File: src/rtl/arb8_ctl.sv
// -----------------------------------------------------------------------------
// arb8_ctl
//
// Purpose:
//    Eight-client arbiter for one shared resource. Each cycle it forms the
//    eligible set (requests not blocked by the timeout mask) and picks one
//    winner. The winner holds a registered one-hot grant while it keeps
//    requesting. A grant is revoked when the hold counter reaches MAX_HOLD.
//    Every release or revoke is followed by exactly one idle turnaround cycle.
//
// Configuration:
//    ARB8_RR_EN  - when defined, round-robin arbitration. The search starts
//                  just below the last granted index and wraps.
//                  When undefined, fixed priority applies: 7 > 6 > ... > 0.
//
// Parameters:
//    MAX_HOLD    - maximum consecutive grant cycles (0..255, 0 = no timeout)
//
// Ports:
//    clk         - clock, rising edge
//    rst         - asynchronous active-high reset
//    req[7:0]    - level-sensitive request lines, bit i = client i
//    gnt[7:0]    - registered one-hot grant
//    gnt_id[2:0] - index of granted client, 0 when no grant
//    gnt_v       - high while a grant is held
// -----------------------------------------------------------------------------
module arb8_ctl #(
   parameter int unsigned MAX_HOLD = 15
) (
   input  logic       clk,
   input  logic       rst,
   input  logic [7:0] req,
   output logic [7:0] gnt,
   output logic [2:0] gnt_id,
   output logic       gnt_v
);

   localparam logic [7:0] LP_MAX_HOLD = 8'(MAX_HOLD);

   typedef enum logic [1:0] {
      ST_IDLE,
      ST_GRANT,
      ST_GAP
   } state_t;

   state_t     r_state;
   logic [7:0] r_gnt;
   logic [2:0] r_gnt_id;
   logic       r_gnt_v;
   logic [7:0] r_hcnt;
   logic [7:0] r_mask;
`ifdef ARB8_RR_EN
   logic [2:0] r_last;
`endif

   logic [7:0] w_elig;
   logic       w_win_found;
   logic [2:0] w_win_id;
   logic [2:0] w_idx;
   logic       w_owner_req;
   logic       w_timeout;

   assign w_elig      = req & ~r_mask;
   assign w_owner_req = req[r_gnt_id];
   assign w_timeout   = (LP_MAX_HOLD != '0) && (r_hcnt == LP_MAX_HOLD);

   // Winner selection. The scan runs upward from the reference index. A later
   // hit overwrites an earlier one, so the index just below the reference has
   // the highest priority. The reference is r_last for round-robin and 0 for
   // fixed priority. With reference 0 the scan gives plain 7 > ... > 0.
   always_comb begin
      w_win_found = |w_elig;
      w_win_id    = '0;
      w_idx       = '0;
      for (int unsigned k = 0; k < 8; k++) begin
`ifdef ARB8_RR_EN
         w_idx = r_last + 3'(k);
`else
         w_idx = 3'(k);
`endif
         if (w_elig[w_idx]) begin
            w_win_id = w_idx;
         end
      end
   end

   always_ff @(posedge clk or posedge rst) begin
      if (rst) begin
         r_state  <= ST_IDLE;
         r_gnt    <= '0;
         r_gnt_id <= '0;
         r_gnt_v  <= 1'b0;
         r_hcnt   <= '0;
         r_mask   <= '0;
`ifdef ARB8_RR_EN
         r_last   <= '0;
`endif
      end else begin
         // A mask bit stays set only while its client keeps requesting.
         // A timeout sets its bit below. The timeout needs req high, so the
         // set and the clear never act on the same bit.
         r_mask <= r_mask & req;

         case (r_state)
            ST_IDLE, ST_GAP: begin
               if (w_win_found) begin
                  r_state  <= ST_GRANT;
                  r_gnt    <= 8'(1) << w_win_id;
                  r_gnt_id <= w_win_id;
                  r_gnt_v  <= 1'b1;
                  r_hcnt   <= 8'd1;
`ifdef ARB8_RR_EN
                  r_last   <= w_win_id;
`endif
               end else begin
                  r_state  <= ST_IDLE;
                  r_gnt    <= '0;
                  r_gnt_id <= '0;
                  r_gnt_v  <= 1'b0;
                  r_hcnt   <= '0;
               end
            end

            ST_GRANT: begin
               if (!w_owner_req) begin
                  r_state  <= ST_GAP;
                  r_gnt    <= '0;
                  r_gnt_id <= '0;
                  r_gnt_v  <= 1'b0;
                  r_hcnt   <= '0;
               end else if (w_timeout) begin
                  r_state  <= ST_GAP;
                  r_gnt    <= '0;
                  r_gnt_id <= '0;
                  r_gnt_v  <= 1'b0;
                  r_hcnt   <= '0;
                  r_mask   <= (r_mask & req) | (8'(1) << r_gnt_id);
               end else begin
                  // Saturating count. Only MAX_HOLD = 0 holds long enough to
                  // reach 255, and that setting ignores the count.
                  if (r_hcnt != 8'hFF) begin
                     r_hcnt <= r_hcnt + 8'd1;
                  end
               end
            end

            default: begin
               r_state  <= ST_IDLE;
               r_gnt    <= '0;
               r_gnt_id <= '0;
               r_gnt_v  <= 1'b0;
               r_hcnt   <= '0;
            end
         endcase
      end
   end

   assign gnt    = r_gnt;
   assign gnt_id = r_gnt_id;
   assign gnt_v  = r_gnt_v;

endmodule

File: config.mk
export PLATFORM = ihp-sg13g2
export DESIGN_NAME = arb8_ctl
export DESIGN_NICKNAME = d
export VERILOG_FILES = /design/src/rtl/arb8_ctl.sv
export SDC_FILE = /design/constraint.sdc
export NUM_CORES = 1
export LEC_CHECK = 0
export BUFFER_PORTS_ARGS = -buffer_cell sg13g2_buf_2
export CAP_MARGIN = 20
export CORE_MARGIN = 30
export CORE_UTILIZATION = 40
export DETAILED_ROUTE_END_ITERATION = 7
export PLACE_DENSITY = 0.64
export SETUP_SLACK_MARGIN = 0.02
export SLEW_MARGIN = 5
export SYNTH_ARGS = -nofsm -noshare
export SYNTH_HDL_FRONTEND = slang
export SYNTH_SLANG_ARGS = --single-unit
File: constraint.sdc
create_clock -name clk -period 1.05 [get_ports clk]
set_input_delay 0.105 -clock clk [delete_from_list [all_inputs] [get_ports clk]]
set_output_delay 0.105 -clock clk [all_outputs]
set_load 0.02 [all_outputs]
==> flow_summary_export.csv, run 1 <==
group,metric,value,unit
run_status,status,"complete, but fails checks",
run_status,violations,"setup timing",
floorplan,start_util,0.423,
worst_setup_path,max_stage_delay,0.24,ns
worst_setup_path,critPathArrivalTime,1.15,ns
worst_setup_path,endpoint_kind,"flop",
power_and_ir_drop,ir_drop,11100,uV
worst_setup_path,crit_chain,"mux2_1 -> nor3_2 -> or4_1 -> nor2b_2 -> buf_4 -> a21o_1",
floorplan,die-area,20500,um2
power_and_ir_drop,p_per_area,1030,nW/um2
timing,maxSlewHeadroom,0.904,
finish,fillers,403,
place,globalplace.congestion,0.493,
worst_setup_path,startpoint_type,"flop",
floorplan,die_w,143,um
yosys,seq_area_frac_synth,0.513,
timing,final_max_slew_viol_count,0,
yosys,syn_area,2770,um2
finish,nets,231,
yosys,synth_area_leader_cell,"dfrbpq_1",
yosys,synth_top_area_frac,0.513,
yosys,synth_cell_types,27,
yosys,synth.area.top_cells,"dfrbpq_1 (51%), a21oi_1 (5.2%), a21o_1 (4.6%)",
place,io_buffers,21,
timing,rsz0062_at_grt,"yes",
timing,setup_viol,1,
global_route,grt_pass1_vias,1358,
cts,postCtsHoldBufs,0,
yosys,synthCells,164,
cts,cts_tree,"done",
global_route,antenna_found_initial,0,
timing,whs,0.0507,ns
timing,max_freq,950,MHz
cts,clk_latency,0.22,ns
floorplan,die_y,143,um
timing,fin_skew,0.0111,ns
routing,detail-route-antenna-nets,0,
worst_setup_path,critical_path.top_delay_family,"simple AND/OR/NAND/NOR gates",
routing,first_iter_violations,47,
routing,vias,1350,
yosys,syn_area_per_cell,16.9,um2
worst_setup_path,crit_slowest_cell,"or4_1",
timing,fin_setup_tns,-0.00293,ns
yosys,ys_seq_elements,29,
cts,cts_buffer_depth,2,
cts,numCtsBuffers,9,
routing,drc,0,
global_route,grt_pass1_wl,8590,um
floorplan,io_pins,22,
routing,routed_wl,5580,um
cts,clock_tree.htree_level_count,3,
hold_path,hold_class,"in2reg",
timing,min_period,1.05,ns
worst_setup_path,path_buf_inv,1,
yosys,synth_ff_type,"dfrbpq_1",
timing,tightestPinTransition,0.242,ns
floorplan,tap_cells,0,
finish,syn2layout_area_growth,20.1,%
finish,diodes,0,
worst_setup_path,path_max_fanout,6,
global_route,track_usage,0.0388,
worst_setup_path,crit_required,1.15,ns
finish,drive_above_1_share,0.208,
worst_setup_path,worst-setup-path-type,"reg2reg",
cts,clk_pin_slew_worst_paths,0.04,ns
routing,vias_per_cell,5.97,
timing,hold_viol,0,
yosys,yosysMostFrequentCell,"dfrbpq_1",
routing,detail_route.first_pass.iterations,4,
place,dp_hpwl,4260,um
global_route,overflow,0,
timing,drv_fanout,0,
cts,clock_sinks,29,
yosys,yosys_warnings,1,
floorplan,rows,21,
global_route,grt_max_degree,9,
timing,setup_slack,-0.00293,ns
timing,finalCritPeriodShare,1.00,
yosys,syn_nets,174,
routing,wire_per_inst,24.7,um
yosys,synth_commonest_cells,"dfrbpq_1 (29), a21oi_1 (16), nor2_1 (14)",
floorplan,core_area,6550,um2
run,drv_cap,0,
power_and_ir_drop,leakagePower,215,nW
cts,cts-root-buf,"buf_4",
## logic make-up after synthesis
group | synth area share
simple gates | 0.271
compound gates | 0.130
flops | 0.513
buf+inv | 0.0550
mux | 0.0262
xor+xnor | 0.00524
## worst reg2reg max path, stage by stage, from the launching register on
cell and delay (ns):
dfrbpq_2 0.22, mux2_1 0.15, nor3_2 0.04, or4_1 0.24
nor2b_2 0.07, buf_4 0.12, a21o_1 0.11
## worst paths after layout
check | from | endpoint | slack [ns] | depth (start not counted)
max | gnt_id[0] | gnt[7] | -0.003 | 6
min | req[1] | r_mask[1] | 0.05 | 2
max reg2reg | gnt_id[0] | gnt[7] | -0.003 | 6
min reg2reg | r_mask[2] | r_mask[2] | 0.29 | 2
max in group asynchronous | rst | r_hcnt[0] | 0.59 | 3
min in group asynchronous | rst | r_state[0] | 0.14 | 2
## per-layer routing
layer	vias up	track usage	routed length [um]
Metal5	-	0	12
Metal4	2	0	214
Metal3	34	0.0587	2210
Metal2	609	0.101	3140
Metal1	705	-	-
## sequential cells by signal, summed over array words and instances (netlist names)
name / count
gnt: 8
gnt_id: 3
r_mask: 8
r_state: 2
r_hcnt: 8
## through the flow
step / power (mW) / utilization / setup slack [ns] / cell area (um2) / cells
after floorplan: 2.51 / - / -0.0874 / 2770 / 164
after global placement: 2.72 / 0.470 / 0.0181 / 3080 / 206
after detailed placement: 2.74 / 0.470 / -0.0175 / 3080 / 206
after CTS: 3.44 / 0.500 / -0.0112 / 3280 / 223
after global routing: 3.60 / 0.508 / -0.0647 / 3330 / 226
final: 3.43 / 0.508 / -0.00293 / 3330 / 226
## placed cells by master (no fill, tap or decap), drive strengths merged, types with 2 or more instances in the layout
cell and count:
a21oi 16, a21o 10, buf 66, dfrbpq 29, o21ai 8, inv 11, nand3 5, nor3 9
nor2b 15, and3 3, nor4 2, nand2b 9, and2 4, and4 5, mux2 4, nand4 2
nand2 6, or2 4, nor2 14
## where the power goes
part           switching [mW]  total, mW  internal, mW
Sequential             0.0942       1.85          1.75
Clock                   0.296      0.660         0.364
Combinational           0.506      0.926         0.420
Total                   0.896       3.43          2.54
## timing repair
item / in CTS / in global routing
setup buffers: 1 / 3
endpoints found under the setup margin: 15 / 26
pin swaps: 1 / 1
resized for setup: 4 / 4
## area by class of cell
type / count / area [um2] / area share
clock buffers: 13 / 160 / 0.0480
multi-input cells: 120 / 1220 / 0.368
flip-flops and latches: 29 / 1420 / 0.428
repair buffers: 53 / 461 / 0.138
clock inverters: 3 / 16.3 / 0.00491
inverters: 8 / 43.5 / 0.0131
(Power assumes the default switching activity.)
==> run 2: changes to the inputs <==
CORE_MARGIN = 25   (was 30)
PLACE_DENSITY = unset   (was 0.64)
SKIP_LAST_GASP = 1   (was unset)
==> run 2 against run 1 <==
Compared with the run above: the run still ends with setup timing unresolved; critical path depth is the same; register-to-register slack about the same; routed wire length decreased by 2.0%; power down 0.34%; combinational power down 2%; highest routed layer is now Metal4.
==> flow_summary_export.csv, run 2 (synthesis gave the netlist of run 1 again) <==
group,metric,value,unit
run_status,status,"complete, but fails checks",
run_status,violations,"setup timing",
hold_path,hold_class,"in2reg",
routing,detail-route-antenna-nets,0,
floorplan,tap_cells,0,
global_route,grt_max_degree,9,
routing,metal4_length,87,um
floorplan,die_w,133,um
cts,cts-root-buf,"buf_4",
routing,drc,0,
timing,finalCritPeriodShare,1.01,
finish,diodes,0,
place,io_buffers,21,
timing,final_max_slew_viol_count,0,
floorplan,io_pins,22,
run,drv_cap,0,
timing,setup_slack,-0.0125,ns
worst_setup_path,crit_start,"gnt_id[0]",
routing,metal2_length,3140,um
power_and_ir_drop,ir_drop,11300,uV
timing,whs,0.0508,ns
floorplan,start_util,0.423,
power_and_ir_drop,leakagePower,211,nW
place,dp_hpwl,4130,um
worst_setup_path,rr_worst_depth,6,
floorplan,core_area,6550,um2
timing,fin_skew,0.00545,ns
global_route,track_usage,0.0444,
floorplan,die_y,133,um
timing,setup_viol,7,
finish,final_cell_area,3390,um2
global_route,grt_pass1_wl,8700,um
finish,multi_input_area,1280,um2
floorplan,rows,21,
power_and_ir_drop,p_per_area,1010,nW/um2
routing,wire_per_inst,24.5,um
cts,clock_sinks,29,
cts,clk_latency,0.22,ns
finish,most-common-layout-cells,"buf_2 (28), dfrbpq_1 (26), buf_1 (21)",
routing,routed_wl,5470,um
power_and_ir_drop,power,3.42,mW
worst_setup_path,reg2reg_slack,-0.01,ns
finish,fillers,392,
worst_setup_path,crit_required,1.15,ns
worst_setup_path,endpoint_kind,"flop",
cts,postCtsHoldBufs,0,
worst_setup_path,worst-setup-path-type,"reg2reg",
timing,rsz0062_at_grt,"yes",
finish,regArea,1430,um2
routing,vias_per_cell,6.08,
worst_setup_path,crit_end,"gnt[4]",
timing,max_freq,941,MHz
finish,fin_util,0.518,
global_route,antenna_found_initial,0,
worst_setup_path,timing.rr.start,"gnt_id[0]",
timing,hold_viol,0,
cts,clock_tree.htree_level_count,3,
global_route,grt_pass1_vias,1414,
worst_setup_path,critPathArrivalTime,1.16,ns
cts,cts_tree,"done",
routing,first_iter_violations,83,
finish,syn2layout_area_growth,22.5,%
place,globalplace.congestion,0.465,
cts,cts_buffer_depth,2,
timing,min_period,1.06,ns
worst_setup_path,path_max_fanout,8,
cts,clk_pin_slew_worst_paths,0.04,ns
cts,numCtsBuffers,9,
routing,detail_route.first_pass.iterations,4,
timing,drv_fanout,0,
floorplan,die-area,17700,um2
global_route,overflow,0,
finish,drive_above_1_share,0.283,
place,placed_cell_area,3090,um2
worst_setup_path,startpoint_type,"flop",
timing,maxSlewHeadroom,0.907,
timing,tightestPinTransition,0.232,ns
routing,dr_wl_metal3,2240,um
finish,final_common_cell,"buf_2",
worst_setup_path,reg2reg_to,"gnt[4]",
finish,nets,228,
routing,vias,1356,
run 2: repair_timing:
item / in CTS / in global routing
pin swaps: 3 / 5
setup buffers: 0 / 1
setup endpoints to repair: 18 / 27
gates resized for setup: 4 / 22
run 2: power breakdown:
group / switching [mW] / total (mW) / internal, mW
Clock: 0.280 / 0.644 / 0.364
Sequential: 0.109 / 1.86 / 1.76
Combinational: 0.504 / 0.911 / 0.407
Total: 0.893 / 3.42 / 2.53
run 2: worst min path at each step:
stage,slack (ns),endpoint,cells past startpoint,from
2_1_floorplan,0.19,r_mask[0],1,req[0]
3_3_place_gp,0.27,r_mask[0],2,r_mask[0]
3_5_place_dp,0.28,r_mask[0],2,r_mask[0]
4_1_cts,0.04,r_mask[0],2,req[0]
5_1_grt,0.03,r_mask[1],2,req[1]
6_report,0.05,r_mask[5],2,req[5]
run 2: cell type report:
cell class                 count  area share
multi-input combinational    120       0.377
timing repair buffer          50       0.138
clock buffer                  13      0.0470
clock inverter                 3     0.00481
sequential                    29       0.420
inverter                       8      0.0128
run 2: per-stage QoR:
step	std cells	worst slack [ns]	TNS, ns
after floorplan	164	-0.0874	-0.805
after global placement	206	0.0314	0
after detailed placement	206	-0.00548	-0.00604
after CTS	222	-0.0177	-0.0963
after global routing	223	-0.0795	-1.05
final	223	-0.0125	-0.0603
run 2: per-layer routing:
metal | vias to the layer above | part of all wire | GRT usage
Metal3 | 19 | 0.41 | 0.0678
Metal1 | 704 | - | -
Metal5 | - | 0 | 0
Metal2 | 633 | 0.57 | 0.115
Metal4 | 0 | 0.016 | 0
run 2: worst max-delay path, cell delays in order, from the launching register on:
cell	delay, ns
dfrbpq_2	0.22
mux2_1	0.15
nor3_2	0.04
or4_1	0.24
nor2b_2	0.07
buf_4	0.12
a21o_1	0.11
